--- src/rtl/hdlc_tx_channel.sv ---
// ---------------------------------------------------------------------------
// hdlc_tx_channel
//   HDLC transmit bit engine. Serialises bytes from the Tx buffer onto Tx,
//   one bit per Clk, LSB first. It frames each message with 0x7E flags,
//   inserts a 0 after ONES_LIMIT consecutive data ones, and generates the
//   abort pattern. Between frames it drives an idle line of ones. FCS bytes
//   arrive from upstream as ordinary data bytes.
//
// Ports
//   Clk              clock, all logic on the rising edge
//   Rst              synchronous reset, active-high
//   Tx_Start         pulse: begin a frame (accepted only while Tx_Busy=0)
//   Tx_Data[7:0]     next byte to send
//   Tx_DataValid     Tx_Data / Tx_LastByte hold a byte
//   Tx_LastByte      Tx_Data is the final byte of the frame
//   Tx_AbortFrame    pulse: abort the frame in progress
//   Tx_RdBuff        pulse: the byte offered on Tx_Data has been taken
//   Tx               serial line, registered
//   Tx_Busy          frame, abort or minimum-idle gap in progress
//   Tx_Done          pulse: frame completed normally
//   Tx_AbortedTrans  level: last frame was aborted; cleared by next Tx_Start
//   DbgState         current FSM state, for observation only
//
// Buffer handshake: Tx_DataValid acts as the valid signal and Tx_RdBuff as
//   the registered consume strobe. A byte is taken at the rising edge that
//   ends the last bit cycle of the start flag or of the current byte, if
//   Tx_DataValid is high at that edge. Tx_RdBuff is then high for the one
//   cycle that follows. The buffer must keep Tx_Data, Tx_LastByte and
//   Tx_DataValid stable until it sees Tx_RdBuff, and only then advance.
//   If no byte is valid at a take point, the frame is aborted.
// ---------------------------------------------------------------------------
module hdlc_tx_channel #(
    parameter int ONES_LIMIT = 5,
    parameter int MIN_IDLE   = 8
) (
    input  logic       Clk,
    input  logic       Rst,
    input  logic       Tx_Start,
    input  logic [7:0] Tx_Data,
    input  logic       Tx_DataValid,
    input  logic       Tx_LastByte,
    input  logic       Tx_AbortFrame,
    output logic       Tx_RdBuff,
    output logic       Tx,
    output logic       Tx_Busy,
    output logic       Tx_Done,
    output logic       Tx_AbortedTrans,
    output logic [2:0] DbgState
);

    typedef enum logic [2:0] {
        IDLE  = 3'd0,
        SFLAG = 3'd1,
        DATA  = 3'd2,
        EFLAG = 3'd3,
        ABORT = 3'd4,
        GAP   = 3'd5
    } state_t;

    localparam logic [7:0] FLAG = 8'h7E;
    localparam int OW = $clog2(ONES_LIMIT + 1);
    localparam int GW = (MIN_IDLE > 1) ? $clog2(MIN_IDLE) : 1;
    localparam logic [OW-1:0] ONES_LAST = OW'(ONES_LIMIT - 1);
    localparam logic [GW-1:0] GAP_LAST  = GW'(MIN_IDLE - 1);

    state_t        state;
    logic [2:0]    bitCnt;
    logic [2:0]    nextBit;
    logic [OW-1:0] onesCnt;
    logic [GW-1:0] gapCnt;
    logic [7:0]    shReg;
    logic          lastLatched;
    logic          stuffNow;     // the bit currently on Tx is an inserted 0
    logic          curBit;
    logic          needStuff;
    logic          byteEnd;
    logic          fetchPoint;

    assign nextBit = bitCnt + 3'd1;
    assign curBit  = shReg[bitCnt];

    // The data 1 now on the line completes a run of ONES_LIMIT ones, so the
    // next cycle must carry an inserted 0.
    assign needStuff = (state == DATA) && !stuffNow && curBit && (onesCnt == ONES_LAST);

    // A stuff bit that follows bit 7 still belongs to the current byte. The
    // byte therefore ends on that stuff cycle, not on bit 7.
    assign byteEnd = (state == DATA) && (bitCnt == 3'd7) && !needStuff;

    assign fetchPoint = ((state == SFLAG) && (bitCnt == 3'd7)) || (byteEnd && !lastLatched);

    assign Tx_Busy  = (state != IDLE);
    assign DbgState = state;

    always_ff @(posedge Clk) begin
        if (Rst) begin
            state           <= IDLE;
            Tx              <= 1'b1;
            bitCnt          <= 3'd0;
            onesCnt         <= '0;
            gapCnt          <= '0;
            shReg           <= 8'h00;
            lastLatched     <= 1'b0;
            stuffNow        <= 1'b0;
            Tx_RdBuff       <= 1'b0;
            Tx_Done         <= 1'b0;
            Tx_AbortedTrans <= 1'b0;
        end else begin
            Tx_RdBuff <= 1'b0;
            Tx_Done   <= 1'b0;
            case (state)
                IDLE: begin
                    Tx <= 1'b1;
                    // A simultaneous Tx_AbortFrame is meaningless here and is ignored.
                    if (Tx_Start) begin
                        state           <= SFLAG;
                        bitCnt          <= 3'd0;
                        onesCnt         <= '0;
                        stuffNow        <= 1'b0;
                        lastLatched     <= 1'b0;
                        Tx              <= FLAG[0];
                        Tx_AbortedTrans <= 1'b0;
                    end
                end

                SFLAG, DATA: begin
                    // Track the run of transmitted data ones. Flags never count.
                    if (state == DATA && !stuffNow && curBit)
                        onesCnt <= onesCnt + OW'(1);
                    else
                        onesCnt <= '0;

                    if (Tx_AbortFrame) begin
                        // Abort has priority over any byte fetch due this edge.
                        state           <= ABORT;
                        bitCnt          <= 3'd0;
                        stuffNow        <= 1'b0;
                        onesCnt         <= '0;
                        Tx              <= 1'b0;
                        Tx_AbortedTrans <= 1'b1;
                    end else if (fetchPoint) begin
                        if (Tx_DataValid) begin
                            state       <= DATA;
                            shReg       <= Tx_Data;
                            lastLatched <= Tx_LastByte;
                            Tx_RdBuff   <= 1'b1;
                            bitCnt      <= 3'd0;
                            stuffNow    <= 1'b0;
                            Tx          <= Tx_Data[0];
                        end else begin
                            // Underrun: the buffer has nothing to give mid-frame.
                            state           <= ABORT;
                            bitCnt          <= 3'd0;
                            stuffNow        <= 1'b0;
                            onesCnt         <= '0;
                            Tx              <= 1'b0;
                            Tx_AbortedTrans <= 1'b1;
                        end
                    end else if (state == SFLAG) begin
                        bitCnt <= nextBit;
                        Tx     <= FLAG[nextBit];
                    end else if (byteEnd) begin
                        // The last byte is done, so send the closing flag.
                        state    <= EFLAG;
                        bitCnt   <= 3'd0;
                        stuffNow <= 1'b0;
                        onesCnt  <= '0;
                        Tx       <= FLAG[0];
                    end else if (needStuff) begin
                        // bitCnt holds, so the stuff bit does not consume a data bit.
                        stuffNow <= 1'b1;
                        Tx       <= 1'b0;
                    end else begin
                        stuffNow <= 1'b0;
                        bitCnt   <= nextBit;
                        Tx       <= shReg[nextBit];
                    end
                end

                EFLAG: begin
                    onesCnt <= '0;
                    if (Tx_AbortFrame) begin
                        state           <= ABORT;
                        bitCnt          <= 3'd0;
                        Tx              <= 1'b0;
                        Tx_AbortedTrans <= 1'b1;
                    end else if (bitCnt == 3'd7) begin
                        state   <= GAP;
                        gapCnt  <= '0;
                        Tx      <= 1'b1;
                        Tx_Done <= 1'b1;
                    end else begin
                        bitCnt <= nextBit;
                        Tx     <= FLAG[nextBit];
                    end
                end

                ABORT: begin
                    // The pattern is one 0 followed by seven 1s, then the idle gap.
                    Tx <= 1'b1;
                    if (bitCnt == 3'd7) begin
                        state  <= GAP;
                        gapCnt <= '0;
                    end else begin
                        bitCnt <= nextBit;
                    end
                end

                GAP: begin
                    Tx <= 1'b1;
                    if (gapCnt == GAP_LAST)
                        state <= IDLE;
                    else
                        gapCnt <= gapCnt + GW'(1);
                end

                default: begin
                    state <= IDLE;
                    Tx    <= 1'b1;
                end
            endcase
        end
    end

endmodule

--- config.mk ---
export PLATFORM = asap7
export DESIGN_NAME = hdlc_tx_channel
export DESIGN_NICKNAME = d
export VERILOG_FILES = /design/src/rtl/hdlc_tx_channel.sv
export SDC_FILE = /design/constraint.sdc
export NUM_CORES = 1
export LEC_CHECK = 0
export BUFFER_PORTS_ARGS = -buffer_cell BUFx2_ASAP7_75t_R
export CORE_MARGIN = 1
export CORE_UTILIZATION = 55
export CORNER = BC
export CTS_BUF_LIST = BUFx16f_ASAP7_75t_R
export DETAILED_ROUTE_END_ITERATION = 10
export GPL_TIMING_DRIVEN = 0
export PLACE_DENSITY = 0.79
export SYNTH_ARGS = -nofsm -noshare
export SYNTH_HDL_FRONTEND = slang
export SYNTH_SLANG_ARGS = --single-unit
export TNS_END_PERCENT = 1
--- constraint.sdc ---
# times in ps, capacitances in fF
create_clock -name Clk -period 290 [get_ports Clk]
set_input_delay 29 -clock Clk [delete_from_list [all_inputs] [get_ports Clk]]
set_output_delay 29 -clock Clk [all_outputs]
set_load 2 [all_outputs]
==> impl_metrics.tcl, run 1 <==
set metrics [dict create \
    outcome "finished, final reports clean" \
    ys_seq_elements 26 \
    synth_warnings 1 \
    wl_per_cell_um 1.72 \
    slew-limit-headroom_pct 78.6 \
    grt_use_total_pct 8.36 \
    r2r_cells 10 \
    antenna_cells 0 \
    cp-end-kind "flop" \
    m4_length_um 39 \
    grt_pass1_wl_um 819 \
    final_cells 288 \
    postPlaceCellArea_sq_um 28.0 \
    initial_utilization_pct 57.9 \
    critical-path-top-delay-family "compound AO/OA/AOI/OAI gates" \
    vias 2006 \
    synthFlopType "DFFHQNx1" \
    synth_common_cells "29 x INVx1, 26 x DFFHQNx1, 23 x OA211x2, 22 x AO21x1, 19 x NAND2x1" \
    timing.fmax_ghz 3.61 \
    holdCritPathClass "input pin to flop" \
    syn_avg_cell_area_sq_um 0.116 \
    synth_area_leader_cell "DFFHQNx1" \
    startpoint_type "flop" \
    yosys.area.top_type_share_pct 30.2 \
    antenna_left 0 \
    cts_root_buffer "BUFx16f" \
    wl_m2_um 201 \
    cp_slowest_cell "DFFHQNx1" \
    rows 24 \
    clockBufferDepth 2 \
    syn_area_sq_um 25.1 \
    max_stage_delay_ps 50 \
    finalWeightedCongestion 0.498 \
    ys_seq_area_share_pct 30.2 \
    avgViaCountPerCell 6.97 \
    portBuffers 20 \
    dp_hpwl_um 370 \
    ir_drop_v 0.00517 \
    cts_tree "done" \
    synth_area_leaders "DFFHQNx1 30%, OA211x2 11%, AO21x1 7.7%" \
    die_w_um 8.76 \
    cts_inserted_buffers 3 \
    setup_viol 0 \
    die_h_um 8.76 \
    period_minus_slack_ps 277 \
    die-area_sq_um 76.7 \
    path_depth 10 \
    path_cells "OR2x2, BUFx6f, INVx1, AO21x1, OR4x2, OA211x2, OAI21x1, BUFx6f, NAND2x1, OA211x2" \
    grt_max_degree 15 \
    top_layer "M5" \
    cp.buffers_inverters 3 \
    startpoint "bitCnt[2]" \
    ys_types 29 \
    htreeDepth 1 \
    cts_setup_buffers 0 \
    crit_end "shReg[7]" \
    post-synth-top-count-cell "INVx1" \
    syn_inst 216 \
    dp_slack_ps 13.5 \
    tightest_slew_ps 68.4 \
    core_area_sq_um 43.4 \
    skew_ps 1.83 \
    cts_num_sinks 26 \
    drtIter0Drc 51 \
    drv_cap 0 \
    setup-tns-final_ps 0 \
    numPlacedInstances 284 \
    worst_ep_arrival_time_ps 303 \
    power_density_nw_per_um2 24800 \
    io_pins 22 \
    ff2ff_setup_slack_ps 13 \
    setup_slack_ps 13.0 \
    area_delta_synth_final_pct 15.4 \
    cts_resized 0 \
    path_class "flop to flop" \
    firstDrtPassIters 4 \
    mappedNetlistNets 230 \
    holdBufCountCts 0 \
    rsz0062_at_grt "no" \
    async_flop_share_pct 0 \
    power.leakage_nw 19.5 \
    nNetsFinal 255 \
    timing.rr.start "bitCnt[2]" \
    postLayoutCellArea_sq_um 29.0 \
    cp.required_ps 316 \
    wl_m3_um 240 \
    grt_pass1_vias 1858 \
    path_max_fanout 10 \
    grt.overflow.total 0 \
    slew_viol_final 0 \
    fin_crit_sh_pct 95.5 \
    finalHoldViolCount 0 \
    drc 0 \
    clkLatencyLatePin_ps 30 \
    reg2reg_to "shReg[7]" \
    wirelength_um 495 \
    fin_util_pct 66.8 \
    layout-drive-gt1-share_pct 38.3 \
    clk_pin_slew_ps 10 \
]
==> placed cells by master (no fill, tap or decap), types with 9 or more instances in the layout <==
master	netlist	routed
INVx1	29	29
DFFHQNx1	26	26
BUFx2	4	24
OA211x2	23	23
AO21x1	22	22
NAND2x1	19	19
AND2x2	12	12
NOR2x1	11	11
OA21x2	10	10
AND3x1	9	9
==> cells by family after synthesis <==
family,after synthesis,synth area share (%)
AO/OA/AOI/OAI,75,32.7
buffers and inverters,42,10.3
AND/OR/NAND/NOR,70,24.9
flip-flops,26,30.2
XOR/XNOR,3,1.92
==> metal layers <==
metal	up-vias	GRT usage, %
M1	794	-
M2	1087	18.9
M6	0	0
M4	17	2.09
M3	108	16.9
M7	-	0
M5	0	2.58
==> final cells by class <==
| class | instances | area (sq um) |
|---|---|---|
| multi-input combinational | 148 | 15.0 |
| fill | 249 | 14.4 |
| sequential | 26 | 7.58 |
| inverter | 32 | 1.53 |
| timing repair buffer | 20 | 1.46 |
| tap | 48 | 1.40 |
| buffer | 10 | 1.05 |
| clock buffer | 3 | 0.962 |
| clock inverter | 1 | 0.0583 |
==> metrics by stage <==
stage               hold slack [ps]  power, mW
floorplan                      40.1      0.522
global placement               46.1      0.571
detailed placement             46.2      0.573
CTS                            19.3      0.719
global route                   19.6      0.741
finish                         19.7      0.719
==> power breakdown <==
| group | leakage [nW] | internal [mW] | switching, mW |
|---|---|---|---|
| registers | 4.24 | 0.170 | 0.00921 |
| clock network | 1.01 | 0.0958 | 0.0517 |
| logic | 14.2 | 0.188 | 0.204 |
| total | 19.5 | 0.454 | 0.265 |
==> sequential cells by signal, summed over array words and instances (netlist names) <==
register / count
shReg: 8
DbgState: 3
bitCnt: 3
gapCnt: 3
onesCnt: 3
Tx: 1
Tx_AbortedTrans: 1
Tx_Done: 1
Tx_RdBuff: 1
lastLatched: 1
stuffNow: 1
==> worst min path at each step <==
stage | start | to | slack [ps] | cells past startpoint
6_report | Rst | gapCnt[1] | 20 | 2
5_1_grt | Tx_Data[4] | shReg[4] | 20 | 2
3_5_place_dp | stuffNow | stuffNow | 46 | 2
4_1_cts | Rst | gapCnt[1] | 19 | 2
2_1_floorplan | Tx_Data[0] | shReg[0] | 40 | 1
3_3_place_gp | stuffNow | stuffNow | 46 | 2
Note: power is estimated with default switching activity, not from simulation.
==> inputs of run 2 (changes only) <==
--- a/config.mk
+++ b/config.mk
@@ -5,14 +5,15 @@
 export SDC_FILE = /design/constraint.sdc
 export NUM_CORES = 1
 export LEC_CHECK = 0
-export BUFFER_PORTS_ARGS = -buffer_cell BUFx2_ASAP7_75t_R
 export CORE_MARGIN = 1
 export CORE_UTILIZATION = 55
 export CORNER = BC
 export CTS_BUF_LIST = BUFx16f_ASAP7_75t_R
 export DETAILED_ROUTE_END_ITERATION = 10
+export DONT_BUFFER_PORTS = 1
 export GPL_TIMING_DRIVEN = 0
-export PLACE_DENSITY = 0.79
+export PLACE_DENSITY = 0.75
+export REMOVE_ABC_BUFFERS = 1
 export SYNTH_ARGS = -nofsm -noshare
 export SYNTH_HDL_FRONTEND = slang
 export SYNTH_SLANG_ARGS = --single-unit
==> run 2 against run 1 <==
Critical path depth decreased by 1. Global-route usage fell by 0.50 points. Sequential power grew 22%. Via count down 4.8%. Cell count shrank 9.4%. Flip-flop and latch count unchanged. Hold slack got worse by 16 ps. Largest cell class unchanged.
==> impl_metrics.tcl, run 2 (synthesis gave the netlist of run 1 again) <==
set metrics [dict create \
    drc 0 \
    nFillCells 245 \
    antenna_cells 0 \
    holdCritPathClass "input pin to flop" \
    htreeDepth 1 \
    ir_drop_v 0.00513 \
    finalWeightedCongestion 0.524 \
    grt_pass1_vias 1817 \
    period_minus_slack_ps 285 \
    wl_per_cell_um 1.82 \
    setup_viol 0 \
    cts_tree "done" \
    clk_pin_slew_ps 12 \
    finalHoldViolCount 0 \
    worst_ep_arrival_time_ps 311 \
    largest_register_ffs 8 \
    regMostFlops "shReg" \
    outcome "finished, final reports clean" \
    firstDrtPassIters 3 \
    vias 1910 \
    cts_root_buffer "BUFx16f" \
    seqCellArea_sq_um 7.60 \
    dp_slack_ps -23.7 \
    grt_pass1_wl_um 787 \
    fin_crit_sh_pct 98.2 \
    area_delta_synth_final_pct 6.73 \
    slew_viol_final 0 \
    clockBufferDepth 2 \
    slew-limit-headroom_pct 73.1 \
    grt_use_total_pct 7.85 \
    path_max_fanout 17 \
    grt.overflow.total 0 \
    setup_slack_ps 5.24 \
    die-area_sq_um 76.7 \
    io_pins 22 \
    grt_max_degree 20 \
    startpoint_type "flop" \
    clkLatencyLatePin_ps 30 \
    tightest_slew_ps 86.0 \
    cts_inserted_buffers 3 \
    die_w_um 8.76 \
    portBuffers 0 \
    layout-drive-gt1-share_pct 31.0 \
    power_density_nw_per_um2 25300 \
    avgViaCountPerCell 7.32 \
    dp_hpwl_um 353 \
    core_area_sq_um 43.4 \
    antenna_left 0 \
    nNetsFinal 228 \
    die_h_um 8.76 \
    skew_ps 2.41 \
    initial_utilization_pct 57.9 \
    drv_cap 0 \
    mostFrequentLayoutCell "INVx1" \
    wirelength_um 476 \
    layout_common_cells "29 x INVx1, 25 x DFFHQNx1, 23 x OA211x2" \
    setup-tns-final_ps 0 \
    rows 24 \
    rsz0062_at_grt "no" \
    drtIter0Drc 46 \
    multi_input_area_sq_um 15.0 \
    cp-end-kind "flop" \
    power.leakage_nw 17.5 \
    cp.required_ps 316 \
    cts_num_sinks 26 \
    timing.fmax_ghz 3.51 \
    path_class "flop to flop" \
]
==> run 2: cell count changes in the layout (fill, tap and decap cells not counted), sizes merged <==
cell  previous run  this run
BUF             33         6
==> run 2: worst paths after layout <==
check | to | from | cells past startpoint | slack (ps)
setup reg to reg | shReg[7] | DbgState[2] | 9 | 5
hold / removal | DbgState[0] | Rst | 2 | 4
setup / recovery | shReg[7] | DbgState[2] | 9 | 5
hold reg to reg | stuffNow | stuffNow | 2 | 47
==> run 2: through the flow <==
step | hold WS, ps | power, mW | std cells | util, % | cell area (sq um)
2_1_floorplan | 23.7 | 0.499 | 206 | - | 24.1
3_5_place_dp | 24.8 | 0.531 | 254 | 58.7 | 25.5
4_1_cts | 4.50 | 0.677 | 261 | 61.8 | 26.8
6_report | 3.65 | 0.677 | 261 | 61.8 | 26.8
5_1_grt | 3.42 | 0.695 | 261 | 61.8 | 26.8
3_3_place_gp | 24.9 | 0.527 | 254 | 58.7 | 25.5
==> run 2: cell type report <==
type                    count  area share [%]
repair buffers              3            1.14
multi-input cells         148            55.8
clock inverters             1           0.218
clock buffers               3            3.59
flip-flops and latches     26            28.3
well taps                  48            5.22
inverters                  32            5.71
==> run 2: layer usage <==
metal / routed length (um) / track usage [%] / vias up
M1: - / - / 740
M3: 245 / 16.9 / 121
M2: 170 / 16.3 / 1030
M6: 0 / 0 / 0
M5: 16 / 2.75 / 0
M4: 42 / 1.93 / 19
M7: 0 / 0 / -
==> run 2: what timing repair did <==
item                       4_1_cts  5_1_grt
setup buffers                    2        0
setup endpoints to repair        9        0
hold buffers                     1        0
gates resized for setup          1        0
hold endpoints to repair         4        0
==> run 2: power breakdown <==
part	internal, mW	switching (mW)	total [mW]
clock network	0.0958	0.0517	0.148
registers	0.171	0.0479	0.219
logic	0.157	0.154	0.311
==> run 2: critical path, stage by stage, from the launching register on <==
cell and delay [ps]:
DFFHQNx1 65, INVx2 24, OR4x1 30, AO21x1 17
OR4x2 38, OA211x2 32, OAI21x1 13, BUFx6f 18
NAND2x1 8, OA211x2 26
